### src/rtl/structs_pkg.sv
// Shared types for the register status table: one status entry per architectural register.
package structs_pkg;

  // The tag field is sized for the widest supported ROB. Narrower ROBs zero-extend into it.
  localparam int MAX_TAG_W        = 8;
  localparam int DEFAULT_NUM_CKPT = 4;

  typedef struct packed {
    logic                 busy;
    logic [MAX_TAG_W-1:0] tag;
  } reg_stat_t;

endpackage

### src/rtl/regstat_ckpt_if.sv
// Issue/commit/checkpoint bus of the register status table.
// The master side is the issue stage. The slave side is the table.
interface regstat_ckpt_if #(
  parameter int NUM_REGS = 32,
  parameter int TAG_W    = 4,
  parameter int COMMIT_W = 2,
  parameter int NUM_CKPT = 4
);
  localparam int REG_W  = $clog2(NUM_REGS);
  localparam int CKPT_W = $clog2(NUM_CKPT);

  logic                      issue_valid;
  logic [REG_W-1:0]          issue_dest;
  logic [TAG_W-1:0]          issue_rob;
  logic [REG_W-1:0]          rs1, rs2;
  logic [TAG_W-1:0]          q_j, q_k;
  logic                      rs1_busy, rs2_busy;
  logic [COMMIT_W-1:0]       commit_valid;
  logic [COMMIT_W*REG_W-1:0] commit_dest;
  logic [COMMIT_W*TAG_W-1:0] commit_rob;
  logic                      ckpt_take;
  logic [CKPT_W-1:0]         ckpt_id;
  logic                      ckpt_full;
  logic                      ckpt_release;
  logic                      restore_valid;
  logic [CKPT_W-1:0]         restore_id;

  modport master (
    output issue_valid, issue_dest, issue_rob, rs1, rs2,
           commit_valid, commit_dest, commit_rob,
           ckpt_take, ckpt_release, restore_valid, restore_id,
    input  q_j, q_k, rs1_busy, rs2_busy, ckpt_id, ckpt_full
  );

  modport slave (
    input  issue_valid, issue_dest, issue_rob, rs1, rs2,
           commit_valid, commit_dest, commit_rob,
           ckpt_take, ckpt_release, restore_valid, restore_id,
    output q_j, q_k, rs1_busy, rs2_busy, ckpt_id, ckpt_full
  );
endinterface

### src/rtl/regstat_clear_mask.sv
// Per-register clear vector from the commit ports. It is shared by the live table and the snapshots.
// An entry clears when any commit port names it with a matching tag and no issue write lands on it.
module regstat_clear_mask
  import structs_pkg::*;
#(
  parameter  int NUM_REGS = 32,
  parameter  int TAG_W    = 4,
  parameter  int COMMIT_W = 2,
  localparam int REG_W    = $clog2(NUM_REGS)
) (
  input  reg_stat_t [NUM_REGS-1:0] tbl,
  input  logic [COMMIT_W-1:0]       commit_valid,
  input  logic [COMMIT_W*REG_W-1:0] commit_dest,
  input  logic [COMMIT_W*TAG_W-1:0] commit_rob,
  input  logic                      issue_we,
  input  logic [REG_W-1:0]          issue_dest,
  output logic [NUM_REGS-1:0]       clear
);

  always_comb begin
    // NOTE: every output gets a default first, so no latch can be inferred.
    clear = '0;
    for (int r = 0; r < NUM_REGS; r++) begin
      for (int p = 0; p < COMMIT_W; p++) begin
        if (r != 0 && commit_valid[p] && tbl[r].busy &&
            commit_dest[p*REG_W +: REG_W] == REG_W'(r) &&
            tbl[r].tag == MAX_TAG_W'(commit_rob[p*TAG_W +: TAG_W]))
          clear[r] = 1'b1;
      end
      if (issue_we && issue_dest == REG_W'(r))
        clear[r] = 1'b0;
    end
  end

endmodule

### src/rtl/regstat_ckpt.sv
// Register status table with commit bypass and branch checkpoints.
// Defining REGSTAT_CKPT_EN enables the checkpoints. Without it, restore_valid acts as a flush.
module regstat_ckpt
  import structs_pkg::*;
#(
  parameter  int NUM_REGS = 32,
  parameter  int TAG_W    = 4,
  parameter  int COMMIT_W = 2,
  parameter  int NUM_CKPT = DEFAULT_NUM_CKPT,
  localparam int REG_W    = $clog2(NUM_REGS),
  localparam int CKPT_W   = $clog2(NUM_CKPT)
) (
  input logic           clk,
  input logic           reset_n,
  input logic           stall,
  input logic           flush,
  regstat_ckpt_if.slave bus
);

  reg_stat_t [NUM_REGS-1:0] tbl_q, tbl_d, tbl_upd;
  logic      [NUM_REGS-1:0] live_clr;
  logic                     issue_we;

  assign issue_we = bus.issue_valid && !stall && !bus.restore_valid && (bus.issue_dest != '0);

  regstat_clear_mask #(.NUM_REGS(NUM_REGS), .TAG_W(TAG_W), .COMMIT_W(COMMIT_W)) u_live_mask (
    .tbl(tbl_q), .commit_valid(bus.commit_valid), .commit_dest(bus.commit_dest),
    .commit_rob(bus.commit_rob), .issue_we(issue_we), .issue_dest(bus.issue_dest),
    .clear(live_clr)
  );

  // Next table in the absence of a restore. Issue is applied last so that it wins over a commit.
  always_comb begin
    tbl_upd = tbl_q;
    for (int r = 0; r < NUM_REGS; r++)
      if (live_clr[r]) tbl_upd[r] = '0;
    if (issue_we)
      tbl_upd[bus.issue_dest] = '{busy: 1'b1, tag: MAX_TAG_W'(bus.issue_rob)};
  end

  // Operand lookup from the registered table. A commit landing this cycle makes the operand ready.
  always_comb begin
    bus.rs1_busy = 1'b0;
    bus.q_j      = '0;
    bus.rs2_busy = 1'b0;
    bus.q_k      = '0;
    if (bus.rs1 != '0) begin
      bus.rs1_busy = tbl_q[bus.rs1].busy && !live_clr[bus.rs1];
      bus.q_j      = tbl_q[bus.rs1].tag[TAG_W-1:0];
    end
    if (bus.rs2 != '0) begin
      bus.rs2_busy = tbl_q[bus.rs2].busy && !live_clr[bus.rs2];
      bus.q_k      = tbl_q[bus.rs2].tag[TAG_W-1:0];
    end
  end

`ifdef REGSTAT_CKPT_EN
  reg_stat_t [NUM_REGS-1:0] slot_q [NUM_CKPT];
  reg_stat_t [NUM_REGS-1:0] slot_d [NUM_CKPT];
  logic      [NUM_REGS-1:0] slot_clr [NUM_CKPT];
  logic [CKPT_W-1:0] head_q, head_d, tail_q, tail_d;
  logic [CKPT_W:0]   count_q, count_d;
  logic              full_q, full_d;
  logic              take_acc, rel_acc;

  for (genvar s = 0; s < NUM_CKPT; s++) begin : g_slot
    regstat_clear_mask #(.NUM_REGS(NUM_REGS), .TAG_W(TAG_W), .COMMIT_W(COMMIT_W)) u_mask (
      .tbl(slot_q[s]), .commit_valid(bus.commit_valid), .commit_dest(bus.commit_dest),
      .commit_rob(bus.commit_rob), .issue_we(1'b0), .issue_dest('0), .clear(slot_clr[s])
    );
  end

  always_comb begin
    take_acc = bus.ckpt_take && !stall && !full_q && !bus.restore_valid;
    rel_acc  = bus.ckpt_release && (count_q != '0);
    // Snapshots see the same commit clears as the live table, so they never go stale.
    for (int s = 0; s < NUM_CKPT; s++) begin
      slot_d[s] = slot_q[s];
      for (int r = 0; r < NUM_REGS; r++)
        if (slot_clr[s][r]) slot_d[s][r] = '0;
    end
    head_d = head_q + CKPT_W'(rel_acc);
    tbl_d  = tbl_upd;
    if (bus.restore_valid) begin
      tbl_d   = slot_d[bus.restore_id];
      tail_d  = bus.restore_id;
      count_d = {1'b0, bus.restore_id - head_d};
    end else begin
      tail_d  = tail_q + CKPT_W'(take_acc);
      count_d = count_q + (CKPT_W+1)'(take_acc) - (CKPT_W+1)'(rel_acc);
      if (take_acc) slot_d[tail_q] = tbl_upd;
    end
    if (flush) begin
      tbl_d   = '0;
      head_d  = '0;
      tail_d  = '0;
      count_d = '0;
    end
    full_d = (count_d == (CKPT_W+1)'(NUM_CKPT));
  end

  // NOTE: snapshot storage has no reset. head/tail/count alone decide which slots hold valid data.
  always_ff @(posedge clk) slot_q <= slot_d;

  always_ff @(posedge clk or negedge reset_n) begin
    if (!reset_n) begin
      head_q  <= '0;
      tail_q  <= '0;
      count_q <= '0;
      full_q  <= 1'b0;
    end else begin
      head_q  <= head_d;
      tail_q  <= tail_d;
      count_q <= count_d;
      full_q  <= full_d;
    end
  end

  assign bus.ckpt_id   = tail_q;
  assign bus.ckpt_full = full_q;
`else
  logic unused_ckpt;
  assign unused_ckpt = ^{bus.ckpt_take, bus.ckpt_release, bus.restore_id};

  always_comb begin
    tbl_d = tbl_upd;
    if (flush || bus.restore_valid) tbl_d = '0;
  end

  assign bus.ckpt_id   = '0;
  assign bus.ckpt_full = 1'b0;
`endif

  always_ff @(posedge clk or negedge reset_n) begin
    if (!reset_n) tbl_q <= '0;
    else          tbl_q <= tbl_d;
  end

endmodule

### src/flat_wrapper.sv
// flat-port wrapper written by rule: the top's interface ports become plain ports
module regstat_ckpt_flat import structs_pkg::*;
#(
  parameter  int NUM_REGS = 32,
  parameter  int TAG_W    = 4,
  parameter  int COMMIT_W = 2,
  parameter  int NUM_CKPT = DEFAULT_NUM_CKPT,
  localparam int REG_W    = $clog2(NUM_REGS),
  localparam int CKPT_W   = $clog2(NUM_CKPT)
)
  (clk, reset_n, stall, flush, bus_issue_valid, bus_issue_dest, bus_issue_rob, bus_rs1, bus_rs2, bus_commit_valid, bus_commit_dest, bus_commit_rob, bus_ckpt_take, bus_ckpt_release, bus_restore_valid, bus_restore_id, bus_q_j, bus_q_k, bus_rs1_busy, bus_rs2_busy, bus_ckpt_id, bus_ckpt_full);
  regstat_ckpt_if #(.NUM_REGS(NUM_REGS), .TAG_W(TAG_W), .COMMIT_W(COMMIT_W), .NUM_CKPT(NUM_CKPT)) bus_i ();
  input logic clk;
  input logic reset_n;
  input logic stall;
  input logic flush;
  input wire logic [$bits(bus_i.issue_valid)-1:0] bus_issue_valid;
  input wire logic [$bits(bus_i.issue_dest)-1:0] bus_issue_dest;
  input wire logic [$bits(bus_i.issue_rob)-1:0] bus_issue_rob;
  input wire logic [$bits(bus_i.rs1)-1:0] bus_rs1;
  input wire logic [$bits(bus_i.rs2)-1:0] bus_rs2;
  input wire logic [$bits(bus_i.commit_valid)-1:0] bus_commit_valid;
  input wire logic [$bits(bus_i.commit_dest)-1:0] bus_commit_dest;
  input wire logic [$bits(bus_i.commit_rob)-1:0] bus_commit_rob;
  input wire logic [$bits(bus_i.ckpt_take)-1:0] bus_ckpt_take;
  input wire logic [$bits(bus_i.ckpt_release)-1:0] bus_ckpt_release;
  input wire logic [$bits(bus_i.restore_valid)-1:0] bus_restore_valid;
  input wire logic [$bits(bus_i.restore_id)-1:0] bus_restore_id;
  output wire logic [$bits(bus_i.q_j)-1:0] bus_q_j;
  output wire logic [$bits(bus_i.q_k)-1:0] bus_q_k;
  output wire logic [$bits(bus_i.rs1_busy)-1:0] bus_rs1_busy;
  output wire logic [$bits(bus_i.rs2_busy)-1:0] bus_rs2_busy;
  output wire logic [$bits(bus_i.ckpt_id)-1:0] bus_ckpt_id;
  output wire logic [$bits(bus_i.ckpt_full)-1:0] bus_ckpt_full;
  assign bus_i.issue_valid = bus_issue_valid;
  assign bus_i.issue_dest = bus_issue_dest;
  assign bus_i.issue_rob = bus_issue_rob;
  assign bus_i.rs1 = bus_rs1;
  assign bus_i.rs2 = bus_rs2;
  assign bus_i.commit_valid = bus_commit_valid;
  assign bus_i.commit_dest = bus_commit_dest;
  assign bus_i.commit_rob = bus_commit_rob;
  assign bus_i.ckpt_take = bus_ckpt_take;
  assign bus_i.ckpt_release = bus_ckpt_release;
  assign bus_i.restore_valid = bus_restore_valid;
  assign bus_i.restore_id = bus_restore_id;
  assign bus_q_j = bus_i.q_j;
  assign bus_q_k = bus_i.q_k;
  assign bus_rs1_busy = bus_i.rs1_busy;
  assign bus_rs2_busy = bus_i.rs2_busy;
  assign bus_ckpt_id = bus_i.ckpt_id;
  assign bus_ckpt_full = bus_i.ckpt_full;
  regstat_ckpt #(.NUM_REGS(NUM_REGS), .TAG_W(TAG_W), .COMMIT_W(COMMIT_W), .NUM_CKPT(NUM_CKPT)) u_core (.clk(clk), .reset_n(reset_n), .stall(stall), .flush(flush), .bus(bus_i));
endmodule
### config.mk
export PLATFORM = ihp-sg13g2
export DESIGN_NAME = regstat_ckpt_flat
export DESIGN_NICKNAME = d
export VERILOG_FILES = /design/src/rtl/structs_pkg.sv /design/src/rtl/regstat_ckpt_if.sv /design/src/rtl/regstat_clear_mask.sv /design/src/rtl/regstat_ckpt.sv /design/src/flat_wrapper.sv
export SDC_FILE = /design/constraint.sdc
export NUM_CORES = 1
export LEC_CHECK = 0
export ABC_AREA = 0
export BUFFER_PORTS_ARGS = -buffer_cell sg13g2_buf_2
export CAP_MARGIN = 20
export CORE_ASPECT_RATIO = 0.6
export CORE_MARGIN = 24
export CORE_UTILIZATION = 60
export DETAILED_ROUTE_END_ITERATION = 10
export PLACE_DENSITY = 0.79
export SYNTH_ARGS = -nofsm -noshare
export SYNTH_HDL_FRONTEND = slang
export SYNTH_SLANG_ARGS = --single-unit
export TNS_END_PERCENT = 10
### constraint.sdc
create_clock -name clk -period 2.7 [get_ports clk]
set_clock_uncertainty 0.2 [all_clocks]
set_input_delay 0.405 -clock clk [delete_from_list [all_inputs] [get_ports clk]]
set_output_delay 0.405 -clock clk [all_outputs]
set_load 0.01 [all_outputs]
---- Yosys cells after proc, flatten, opt, wreduce, memory -nomap -nowiden ----
Index checks and enable logic that the tools add are counted.
cells by class
  $lt $le $gt $ge ......................... 4
  equal/unequal tests ..................... 155
  multiplexer cells ....................... 141
  reduce and logical (&&, ||, !) cells .... 232
operators with widths
  kind                number
  $mux 288            2
  $eq 8x4->1          62
  $mux 9              34
  $bwmux 288          1
  $eq 5x5->1 const B  48
  $logic_and 1x1->1   223
  $eq 5x4->1 const B  24
  $mux 1              97
  $bmux 9 s5          2
  $eq 5x3->1 const B  12
  $demux 9 s5         1
  $eq 5x2->1 const B  6
  $lt 5x6->1 const B  3
  $eq 5x1->1 const B  3
  $reduce_bool 5->1   3
  $bmux 1 s5          2
  $mux 4              2
  $ge 5x1->1 const B  1
  $logic_not 1->1     4
  $reduce_bool 2->1   1
  $logic_or 1x1->1    1
storage, ports and cells
  bits in registers ....................... 288
  input port bits ......................... 49
  output and inout bits ................... 13
  logic and storage cells ................. 596

---- Depth between registers and ports, before layout ----
Gate-level depths: netlist (run 1).
  depth in word-level cells ............... 11
  gate-level depth with buffers ........... 13
  depth with buffers taken out ............ 9

---- Hierarchy ----
From an unflattened synthesis (run 1), not the netlist that was laid out.
unflattened totals
  cell total of the unflattened synthesis .. 1907
  area, all modules ....................... 33587.3 sq um
modules (own cells, without submodules)
  module              times used  cells each  area each (sq um)  seq. area each (sq um)
  regstat_ckpt        1           1324        26405.9            14108.8
  regstat_clear_mask  1           583         7181.4             0.0

---- Least setup slack after synthesis (run 1) ----
Ideal clock, no wire load.
  path type ............................... input port to output port
  from .................................... in bus_commit_rob[4]
  to ...................................... out bus_rs1_busy
  arrival time ............................ 1.594 ns
  required time ........................... 2.095 ns
  slack ................................... 0.501 ns
  cell stages on the path ................. 12
  buffers on the path ..................... 3
  cells stage by stage .................... buf_8 -> buf_8 -> xor2_1 -> nor4_1 -> a22oi_1 -> or4_1 -> buf_2 -> mux2_1 -> nand3_1 -> nand4_1 -> o21ai_1 -> o21ai_1
between the ends
  cells in the longest elaborated chain, start to end .. 9
  elaborated cells between the ends (all ways) .. 129
  those cells by class .................... eq/ne (31); mux (65); reduce/logical (33)
RTL lines
  item                            line                      text
  start: declaration              flat_wrapper.sv:24        input wire logic [$bits(bus_i.commit_rob)-1:0] bus_commit_rob;
  $eq 8x4->1                      regstat_clear_mask.sv:27  tbl[r].tag == MAX_TAG_W'(commit_rob[p*TAG_W +: TAG_W]))
  $logic_and 1x1->1               regstat_clear_mask.sv:26  commit_dest[p*REG_W +: REG_W] == REG_W'(r) &&
  $mux 1                          regstat_clear_mask.sv:25  if (r != 0 && commit_valid[p] && tbl[r].busy &&
  $mux 1                          regstat_clear_mask.sv:30  if (issue_we && issue_dest == REG_W'(r))
  $bmux 1 s5 *                    regstat_ckpt.sv:48        bus.rs1_busy = tbl_q[bus.rs1].busy && !live_clr[bus.rs1];
  $mux 1 (not written as such) *  regstat_ckpt.sv:48
  $logic_not 1->1 *               regstat_ckpt.sv:48
  $logic_and 1x1->1 *             regstat_ckpt.sv:48
  $mux 1 *                        regstat_ckpt.sv:47        if (bus.rs1 != '0) begin
  end: declaration                flat_wrapper.sv:31        output wire logic [$bits(bus_i.rs1_busy)-1:0] bus_rs1_busy;
Every way passes the cells marked *; elsewhere a longest branch is shown, timed or not. The select of a mux whose other input is x is not followed.

---- Worst setup path in the final report (run 1) ----
  from .................................... in bus_commit_dest[6]
  to ...................................... out bus_rs1_busy
between the ends
  cells in the longest elaborated chain, start to end .. 10
  elaborated cells between the ends (all ways) .. 160
  those cells by class .................... eq/ne (31); mux (65); reduce/logical (64)
RTL lines
  item                                      line                      text
  start: declaration                        flat_wrapper.sv:23        input wire logic [$bits(bus_i.commit_dest)-1:0] bus_commit_dest;
  $eq 5x1->1, or another cell as far along  regstat_clear_mask.sv:26
  $logic_and 1x1->1                         regstat_clear_mask.sv:25
  $logic_and 1x1->1                         regstat_clear_mask.sv:26
  $mux 1                                    regstat_clear_mask.sv:25
  $mux 1                                    regstat_clear_mask.sv:30
  $bmux 1 s5 *                              regstat_ckpt.sv:48
  $mux 1 (not written as such) *            regstat_ckpt.sv:48
  $logic_not 1->1 *                         regstat_ckpt.sv:48
  $logic_and 1x1->1 *                       regstat_ckpt.sv:48
  $mux 1 *                                  regstat_ckpt.sv:47
Marks and branches as above.

==> flow_summary_export.csv, run 1 <==
group,metric,value,unit
drt,viasPerCell,7.63,
finish,antenna_cells,0,
timing,holdWs,0.0679,ns
cts,clock-sinks,279,
cts,cts_buffers,44,
timing,setup_slack,-0.0669,ns
worst_hold_path,whs_path_depth,1,
finish,nets,2217,
drt,ant_nets,0,
power,swShare,16.8,%
drt,firstDrtPassIters,5,
timing,setup_violations,5,
setup_path,arrival,2.16,ns
cts,cts_tree,"done",
run,maxCapViolations,0,
global_route,grt_overflow,0,
power,ir_worst_vdd,4.19,mV
finish,fillers,2501,
timing,hold_viol,0,
finish,final_layout_size_suffix_gt1_share,12.8,%
setup_path,cp-start-kind,"primary input",
die,core_region_area,0.0561,mm²
timing,rsz0062_at_grt,"true",
synthesis,synthFlopType,"dfrbpq_1",
global_route,antenna_found_initial,0,
worst_hold_path,hold_class,"register to register",
synthesis,yosysSeqAreaShare,39.7,%
power,clkPwrFrac,37.7,%
placement,dp_worst_setup_slack,-0.0948,ns
finish,final_common_cell,"dfrbpq_1",
setup_path,r2r_slack,0.07,ns
die,dieHeight,233,µm
drt,drcViolationCount,0,
synthesis,yosys-top-cells-area,"dfrbpq_1 (40%), mux4_1 (10%), xor2_1 (7.1%)",
setup_path,worstPathMaxFanout,6,
cts,clk_latency,0.27,ns
placement,dp_hpwl,69.6,mm
power,pwr-share-comb,8.2,%
cts,cts_buffer_depth,3,
cts,cts_max_level,3,
cts,cts_hold_buf,0,
timing,relSlewSlack,77.0,%
timing,tns,-0.143,ns
finish,largest_reg_flops,279,
drt,wirelength,89.4,mm
power,leakagePower,1.41,µW
global_route,grt_pass1_wl,126,mm
cts,root_buffer,"buf_16",
setup_path,startpoint,"bus_commit_dest[6]",
timing,max_freq,361,MHz
timing,fin_crit,2.77,ns
power,power.internal,8610,µW
setup_path,end_kind,"output port",
synthesis,avgSynthCellArea,17.0,µm²
timing,final.period_utilization,102,%
timing,worst_pin_slew,0.576,ns
timing,timing.final.max_slew_violations,0,
global_route,grt_max_degree,9,
die,tapCellCount,0,
global_route,first_global_vias,15900,
synthesis,ys_seq_elements,279,
drt,metal2_length,35.3,mm
global_route,grt_use_total,13.4,%
die,initial_utilization,61.3,%
drt,drtIter0Drc,1611,
power,p_sw,1740,µW
synthesis,netlist_area,0.0344,mm²
drt,vias,16600,
drt,wl_per_cell,41.2,µm
synthesis,yosysTopAreaCellShare,39.7,%
setup_path,path_class,"primary input to output port",
synthesis,syn_inst,2021,
synthesis,yosys_warnings,1,
timing,drv_fanout,0,
power,seq_power_share,54.1,%
die,rows,48,
placement,io_buffers,54,
setup_path,rr_endpoint,"u_core.tbl_q[134]",
placement,routabilityCongestion,0.664,
finish,mostFrequentLayoutCells,"dfrbpq_1 (276), buf_1 (258), nand2_1 (181), and2_1 (181), xor2_1 (169)",
synthesis,synth_top_cell_by_area,"dfrbpq_1",
setup_path,r2r-start,"u_core.tbl_q[128]",
setup_path,cp.required,2.10,ns
run_status,status,"finished, violations left",
die,die_w,357,µm
finish,top_regs,"u_core.tbl_q: 279 flops",
power,p_per_area,274,mW/mm²
finish,synthToLayoutAreaGrowth,9.82,%
setup_path,reg2regPathDepth,24,
drt,wl_metal3,44.0,mm
run_status,violations,"negative setup slack",
power,total_power,10400,µW
finish,top_register,"u_core.tbl_q",
drt,dr_wl_metal4,7.30,mm
synthesis,synth_cell_types,36,
die,ios,62,
die,die_area,0.0834,mm²
setup_path,worstSetupEndpoint,"bus_rs1_busy",
cts,path_clk_slew,0.02,ns
## final cells by class
| cell class | count | area (µm²) | share of cell area [%] |
|---|---|---|---|
| Sequential cell | 279 | 13700 | 36.2 |
| Inverter | 49 | 267 | 0.706 |
| Clock buffer | 49 | 2220 | 5.88 |
| Tie cell | 3 | 21.8 | 0.0576 |
| Multi-Input combinational cell | 1372 | 17500 | 46.4 |
| Clock inverter | 1 | 5.44 | 0.0144 |
| Timing Repair Buffer | 419 | 4050 | 10.7 |
## metal layers
metal / vias up / part of all wire [%] / global-route usage, %
Metal5: - / 3.1 / 1.22
Metal4: 155 / 8.2 / 1.08
Metal3: 1204 / 49 / 24.6
Metal2: 7796 / 40 / 26.8
Metal1: 7408 / - / -
## cell families after synthesis
family,synth area share (%)
other,0.0211
flip-flops,39.7
multiplexers,14.3
AND/OR/NAND/NOR,20.9
AO/OA/AOI/OAI,4.64
XOR/XNOR,10.4
buffers and inverters,9.97
## through the flow
stage / instances / area (µm²) / utilization (%)
6_report: 2172 / 37800 / 67.4
5_1_grt: 2172 / 37800 / 67.4
4_1_cts: 2145 / 37000 / 66.1
3_5_place_dp: 2073 / 34600 / 61.7
3_3_place_gp: 2073 / 34600 / 61.7
2_1_floorplan: 2023 / 34400 / -
## worst min path at each step
stage                      start                end  slack (ns)
5_1_grt         u_core.tbl_q[33]   u_core.tbl_q[33]        0.08
4_1_cts        u_core.tbl_q[122]  u_core.tbl_q[122]        0.07
3_3_place_gp    u_core.tbl_q[34]   u_core.tbl_q[34]        0.06
2_1_floorplan   u_core.tbl_q[34]   u_core.tbl_q[34]        0.05
6_report        u_core.tbl_q[68]   u_core.tbl_q[68]        0.07
3_5_place_dp   u_core.tbl_q[122]  u_core.tbl_q[122]        0.06
## synthesized netlist by cell type (6+ instances only)
library cell  instances
o21ai_1              39
mux2_1               81
and3_1                7
dfrbpq_1            279
a21oi_1              98
nand2_1             184
nand3_1              50
a22oi_1              23
nor4_1               86
and2_1              183
nor3_1               47
a21o_1                7
nor2b_1              19
mux4_1               91
buf_1               202
xor2_1              169
buf_4                26
nand4_1              63
nand2b_1             21
xnor2_1              77
or4_1                 6
nor3_2               18
buf_8                31
buf_2                60
or2_1                 9
inv_1                49
nor2_1               80
## power by group through the flow
stage	logic, µW	clock network, µW	registers, µW
CTS	777	3910	5600
detailed placement	771	0	5650
floorplan	535	0	5650
finish	844	3910	5600
global placement	752	0	5650
global route	868	4070	5600
## critical path, stage by stage
cell and delay (ns):
buf_2 0.08, nor2b_2 0.17, buf_4 0.19, nand2_1 0.12
nor4_1 0.20, o21ai_1 0.21, mux2_1 0.17, a22oi_1 0.14
o21ai_1 0.09, o21ai_1 0.12, o21ai_1 0.14, buf_2 0.12
## repair_timing
item,CTS,global route
pin swaps,5,44
endpoints found under the setup margin,2,7
hold endpoints to repair,0,0
gates resized for setup,7,78
setup buffers,22,28
(Power assumes the default switching activity.)
==> run 2, diff against run 1 <==
Settings changed: CTS_BUF_LIST set to sg13g2_buf_4 sg13g2_buf_8.
==> run 2 against run 1 <==
Against the previous run:
- the flow still finishes with violations (negative setup slack)
- core utilization fell by 2.9 points
- worst setup slack improved by 0.014 ns
- combinational power fell by 4.0%
- routed wire length fell by 3.0%
- fmax rose by 0.51%
- global-route usage fell by 0.25 points
- clock power fell by 39%
- cell count fell by 1.4%
- design area fell by 4.3%
- register-to-register slack improved by 0.94 ns
- sequential cell count did not move
- largest power group unchanged
==> flow_summary_export.csv, run 2 (same netlist as run 1, synthesis figures left out) <==
group,metric,value,unit
finish,largest_reg_flops,279,
power,p_per_area,243,mW/mm²
finish,top_register,"u_core.tbl_q",
timing,setup_violations,2,
finish,fillers,2683,
cts,root_buffer,"buf_8",
setup_path,crit_chain,"buf_2 -> nor2b_1 -> buf_8 -> buf_1 -> nand4_1 -> buf_4 -> and3_1 -> o21ai_1 -> buf_1 -> mux4_1 -> and2_1 -> nor4_1 -> nor4_1 -> buf_2 -> buf_2",
placement,routabilityCongestion,0.664,
cts,cts_hold_buf,0,
setup_path,worstPathMaxFanout,6,
die,ios,62,
global_route,grt_max_degree,9,
timing,setup_slack,-0.0529,ns
die,tapCellCount,0,
timing,rsz0062_at_grt,"true",
finish,final_common_cell,"dfrbpq_1",
power,total_power,8780,µW
cts,path_clk_slew,0.03,ns
power,ir_worst_vdd,8.14,mV
timing,worst_pin_slew,0.569,ns
run_status,status,"finished, violations left",
timing,max_freq,363,MHz
timing,relSlewSlack,77.3,%
finish,nets,2186,
timing,drv_fanout,0,
drt,viasPerCell,7.54,
global_route,grt_pass1_wl,124,mm
drt,drtIter0Drc,1477,
cts,cts_buffer_depth,3,
setup_path,cp.required,2.10,ns
finish,top_regs,"u_core.tbl_q: 279 flops",
die,die_w,357,µm
timing,fin_crit,2.75,ns
timing,timing.final.max_slew_violations,0,
setup_path,cp-start-kind,"primary input",
cts,cts_buffers,44,
timing,hold_viol,0,
drt,drcViolationCount,0,
global_route,grt_use_total,13.1,%
cts,clock-sinks,279,
drt,firstDrtPassIters,5,
die,die_area,0.0834,mm²
setup_path,arrival,2.15,ns
finish,regArea,0.0137,mm²
placement,placed_cell_area,0.0346,mm²
cts,clk_latency,0.30,ns
worst_hold_path,hold_class,"register to register",
setup_path,crit_top_cell,"buf_2",
global_route,first_global_vias,15700,
die,initial_utilization,61.3,%
setup_path,end_kind,"output port",
finish,synthToLayoutAreaGrowth,5.07,%
setup_path,path_class,"primary input to output port",
drt,ant_nets,0,
timing,final.period_utilization,102,%
setup_path,cpMaxStageDelayCell,"mux4_1",
global_route,grt_overflow,0,
finish,fin_area,0.0362,mm²
drt,wl_per_cell,40.5,µm
placement,dp_worst_setup_slack,-0.0948,ns
placement,dp_hpwl,69.6,mm
die,dieHeight,233,µm
cts,cts_tree,"done",
finish,antenna_cells,0,
run,maxCapViolations,0,
placement,io_buffers,54,
cts,cts_max_level,3,
power,leakagePower,1.45,µW
die,rows,48,
setup_path,slowest_delay,0.19,ns
drt,vias,16100,
finish,multi_input_area,0.0175,mm²
finish,final_layout_size_suffix_gt1_share,11.7,%
die,core_region_area,0.0561,mm²
finish,mostFrequentLayoutCells,"dfrbpq_1 (277), buf_1 (238), nand2_1 (183)",
global_route,antenna_found_initial,0,
drt,wirelength,86.8,mm
run_status,violations,"negative setup slack",
-- run 2: area by class of cell --
type                       instances  share of cell area, %
multi-input combinational       1372                   48.3
clock inverter                     1                 0.0151
sequential                       279                   37.8
inverter                          49                  0.738
tie                                3                 0.0602
timing repair buffer             388                   9.84
clock buffer                      49                   3.20
-- run 2: power by group --
| part | switching [µW] | total (µW) | internal, µW |
|---|---|---|---|
| Sequential | 2.58 | 5590 | 5590 |
| Clock | 1040 | 2380 | 1340 |
| Combinational | 456 | 810 | 354 |
-- run 2: worst max-delay path: cells and delay by family --
family | cells | cell delay, ns
mux | 1 | 0.19
compound gates | 1 | 0.10
buf+inv | 7 | 0.79
simple gates | 6 | 0.65
-- run 2: stage by stage --
| step | util (%) | hold WS (ns) | cells | setup TNS, ns |
|---|---|---|---|---|
| finish | 64.5 | 0.0699 | 2141 | -0.0557 |
| detailed placement | 61.7 | 0.0645 | 2073 | -0.156 |
| global placement | 61.7 | 0.0613 | 2073 | -0.00558 |
| CTS | 63.8 | 0.0733 | 2124 | -0.0182 |
| floorplan | - | 0.0522 | 2023 | 0 |
| global route | 64.5 | 0.0812 | 2141 | -0.146 |
-- run 2: worst paths after layout --
| kind | depth (start not counted) | end | slack, ns | startpoint |
|---|---|---|---|---|
| min in group asynchronous | 2 | u_core.tbl_q[101] | 0.34 | reset_n |
| setup / recovery | 15 | bus_rs2_busy | -0.05 | bus_issue_valid |
| hold reg to reg | 1 | u_core.tbl_q[85] | 0.07 | u_core.tbl_q[85] |
| hold / removal | 1 | u_core.tbl_q[85] | 0.07 | u_core.tbl_q[85] |
| max in group asynchronous | 4 | u_core.tbl_q[246] | 1.35 | reset_n |
| setup reg to reg | 8 | u_core.tbl_q[18] | 1.01 | u_core.tbl_q[19] |
-- run 2: layer usage --
metal	up-vias	wire length (µm)	track usage, %
Metal1	7357	-	-
Metal2	7613	34000	25.9
Metal3	1035	43900	24.8
Metal4	143	6440	0.830
Metal5	-	2360	0.957
-- run 2: what timing repair did --
item	in CTS	in global routing
pin swaps	1	28
setup buffers	1	18
endpoints found under the setup margin	2	2
gates resized for setup	5	37
==> run 3, diff against run 2 <==
Settings changed: CELL_PAD_IN_SITES_DETAIL_PLACEMENT set to 0, CELL_PAD_IN_SITES_GLOBAL_PLACEMENT set to 2, CORE_UTILIZATION 60 to 48, PLACE_DENSITY 0.79 to unset, PLACE_DENSITY_LB_ADDON set to 0.1.
==> run 3 against run 2 <==
Against the previous run:
- the flow still finishes with violations (negative setup slack)
- fmax fell by 2.0%
- sequential share of layout area down 0.60 points
- routed wire length increased by 9.0%
- first-iteration DRC count shrank 39%
- largest cell class unchanged
==> flow_summary_export.csv, run 3 (same netlist as run 1, synthesis figures left out) <==
group,metric,value,unit
drt,vias,15300,
die,rows,54,
cts,cts_tree,"done",
drt,wl_per_cell,43.0,µm
global_route,grt_use_total,12.1,%
global_route,first_global_vias,16100,
finish,nets,2247,
power,leakagePower,2.29,µW
cts,root_buffer,"buf_8",
drt,drtIter0Drc,902,
timing,final.period_utilization,104,%
finish,fillers,3953,
setup_path,cp.required,2.10,ns
cts,clk_latency,0.32,ns
cts,clock-sinks,279,
run_status,violations,"negative setup slack",
drt,wirelength,94.6,mm
finish,antenna_cells,0,
worst_hold_path,whs_path_depth,1,
timing,timing.final.max_slew_violations,0,
timing,fin_crit,2.81,ns
die,ios,62,
global_route,grt_max_degree,9,
finish,mostFrequentLayoutCells,"buf_1 (277), dfrbpq_1 (276), nand2_1 (183)",
placement,routabilityCongestion,0.585,
power,ir_worst_vdd,6.69,mV
timing,rsz0062_at_grt,"true",
placement,dp_hpwl,77.2,mm
die,die_w,394,µm
cts,cts_buffers,44,
cts,path_clk_slew,0.03,ns
placement,dp_worst_setup_slack,-0.108,ns
setup_path,crit_chain,"buf_2 -> buf_4 -> nand2b_1 -> buf_1 -> nor3_1 -> nand4_1 -> a21oi_1 -> mux2_1 -> nor3_1 -> nor4_2 -> o21ai_1 -> buf_2",
setup_path,reg2regPathDepth,25,
finish,largest_reg_flops,279,
timing,max_freq,356,MHz
die,tapCellCount,0,
timing,hold_viol,0,
finish,final_layout_size_suffix_gt1_share,11.7,%
die,initial_utilization,48.8,%
die,die_area,0.101,mm²
finish,top_register,"u_core.tbl_q",
timing,worst_pin_slew,0.605,ns
die,core_region_area,0.0705,mm²
global_route,grt_overflow,0,
finish,synthToLayoutAreaGrowth,6.77,%
run_status,status,"finished, violations left",
setup_path,arrival,2.20,ns
finish,top_regs,"u_core.tbl_q: 279 flops",
setup_path,cpMaxStageDelayCell,"nand4_1",
setup_path,worstPathMaxFanout,7,
setup_path,cp-start-kind,"primary input",
global_route,grt_pass1_wl,134,mm
placement,io_buffers,54,
global_route,antenna_found_initial,0,
finish,final_common_cell,"buf_1",
timing,relSlewSlack,75.9,%
placement,placed_cells,2132,
cts,cts_max_level,3,
timing,setup_slack,-0.109,ns
setup_path,slowest_delay,0.29,ns
timing,drv_fanout,0,
setup_path,path_class,"primary input to output port",
run,maxCapViolations,0,
setup_path,end_kind,"output port",
timing,setup_violations,7,
finish,fin_cells,2202,
worst_hold_path,hold_class,"register to register",
cts,cts_buffer_depth,3,
power,p_per_area,241,mW/mm²
drt,ant_nets,0,
drt,firstDrtPassIters,5,
setup_path,r2r_slack,-0.03,ns
drt,viasPerCell,6.97,
die,dieHeight,255,µm
drt,drcViolationCount,0,
finish,postLayoutCoreUtil,52.1,%
==> run 3: where the power goes <==
group | switching, µW | internal, µW
Clock | 1080 | 1340
Combinational | 468 | 376
Sequential | 2.50 | 5590
==> run 3: path summary, 6_finish.rpt <==
path,start,to
setup / recovery,bus_commit_dest[0],bus_rs1_busy
hold / removal,u_core.tbl_q[175],u_core.tbl_q[175]
setup reg to reg,u_core.tbl_q[102],u_core.tbl_q[107]
hold reg to reg,u_core.tbl_q[175],u_core.tbl_q[175]
max in group asynchronous,reset_n,u_core.tbl_q[257]
min in group asynchronous,reset_n,u_core.tbl_q[31]
==> run 3: metrics by stage <==
step	TNS, ns	cell area, µm²	total power [µW]	hold WS (ns)
after floorplan	0	34400	6180	0.0522
after global placement	-0.331	35400	6460	0.0612
after detailed placement	-0.180	35400	6470	0.0651
after CTS	0	36700	8840	0.0743
after global routing	-1.08	36700	9070	0.0779
final	-0.293	36700	8860	0.0702
==> run 3: worst max-delay path, delay by kind of cell <==
| family | cells | cell delay (ns) |
|---|---|---|
| AOI/OAI and AO/OA | 2 | 0.44 |
| buffers and inverters | 4 | 0.42 |
| muxes | 1 | 0.15 |
| and+or+nand+nor | 5 | 0.78 |
==> run 3: final cells by class <==
type / instances / area, µm² / share of cell area (%)
clock buffer: 49 / 1160 / 3.15
clock inverter: 1 / 5.44 / 0.0148
inverter: 49 / 267 / 0.726
multi-input combinational: 1372 / 17400 / 47.3
sequential: 279 / 13700 / 37.2
tie: 3 / 21.8 / 0.0593
timing repair buffer: 449 / 4250 / 11.6
==> run 3: timing repair <==
item / CTS / global route
endpoints found under the setup margin: 2 / 7
hold buffers: 0 / 0
setup buffers: 21 / 0
resized for setup: 9 / 5
pin swaps: 8 / 4
==> run 3: per-layer routing <==
layer   share of wire (%)  global-route usage, %  wire length (µm)
Metal3                 54                   24.0             51400
Metal2                 42                   23.9             39700
Metal4                3.1                  0.403              2980
Metal5               0.49                  0.129               468
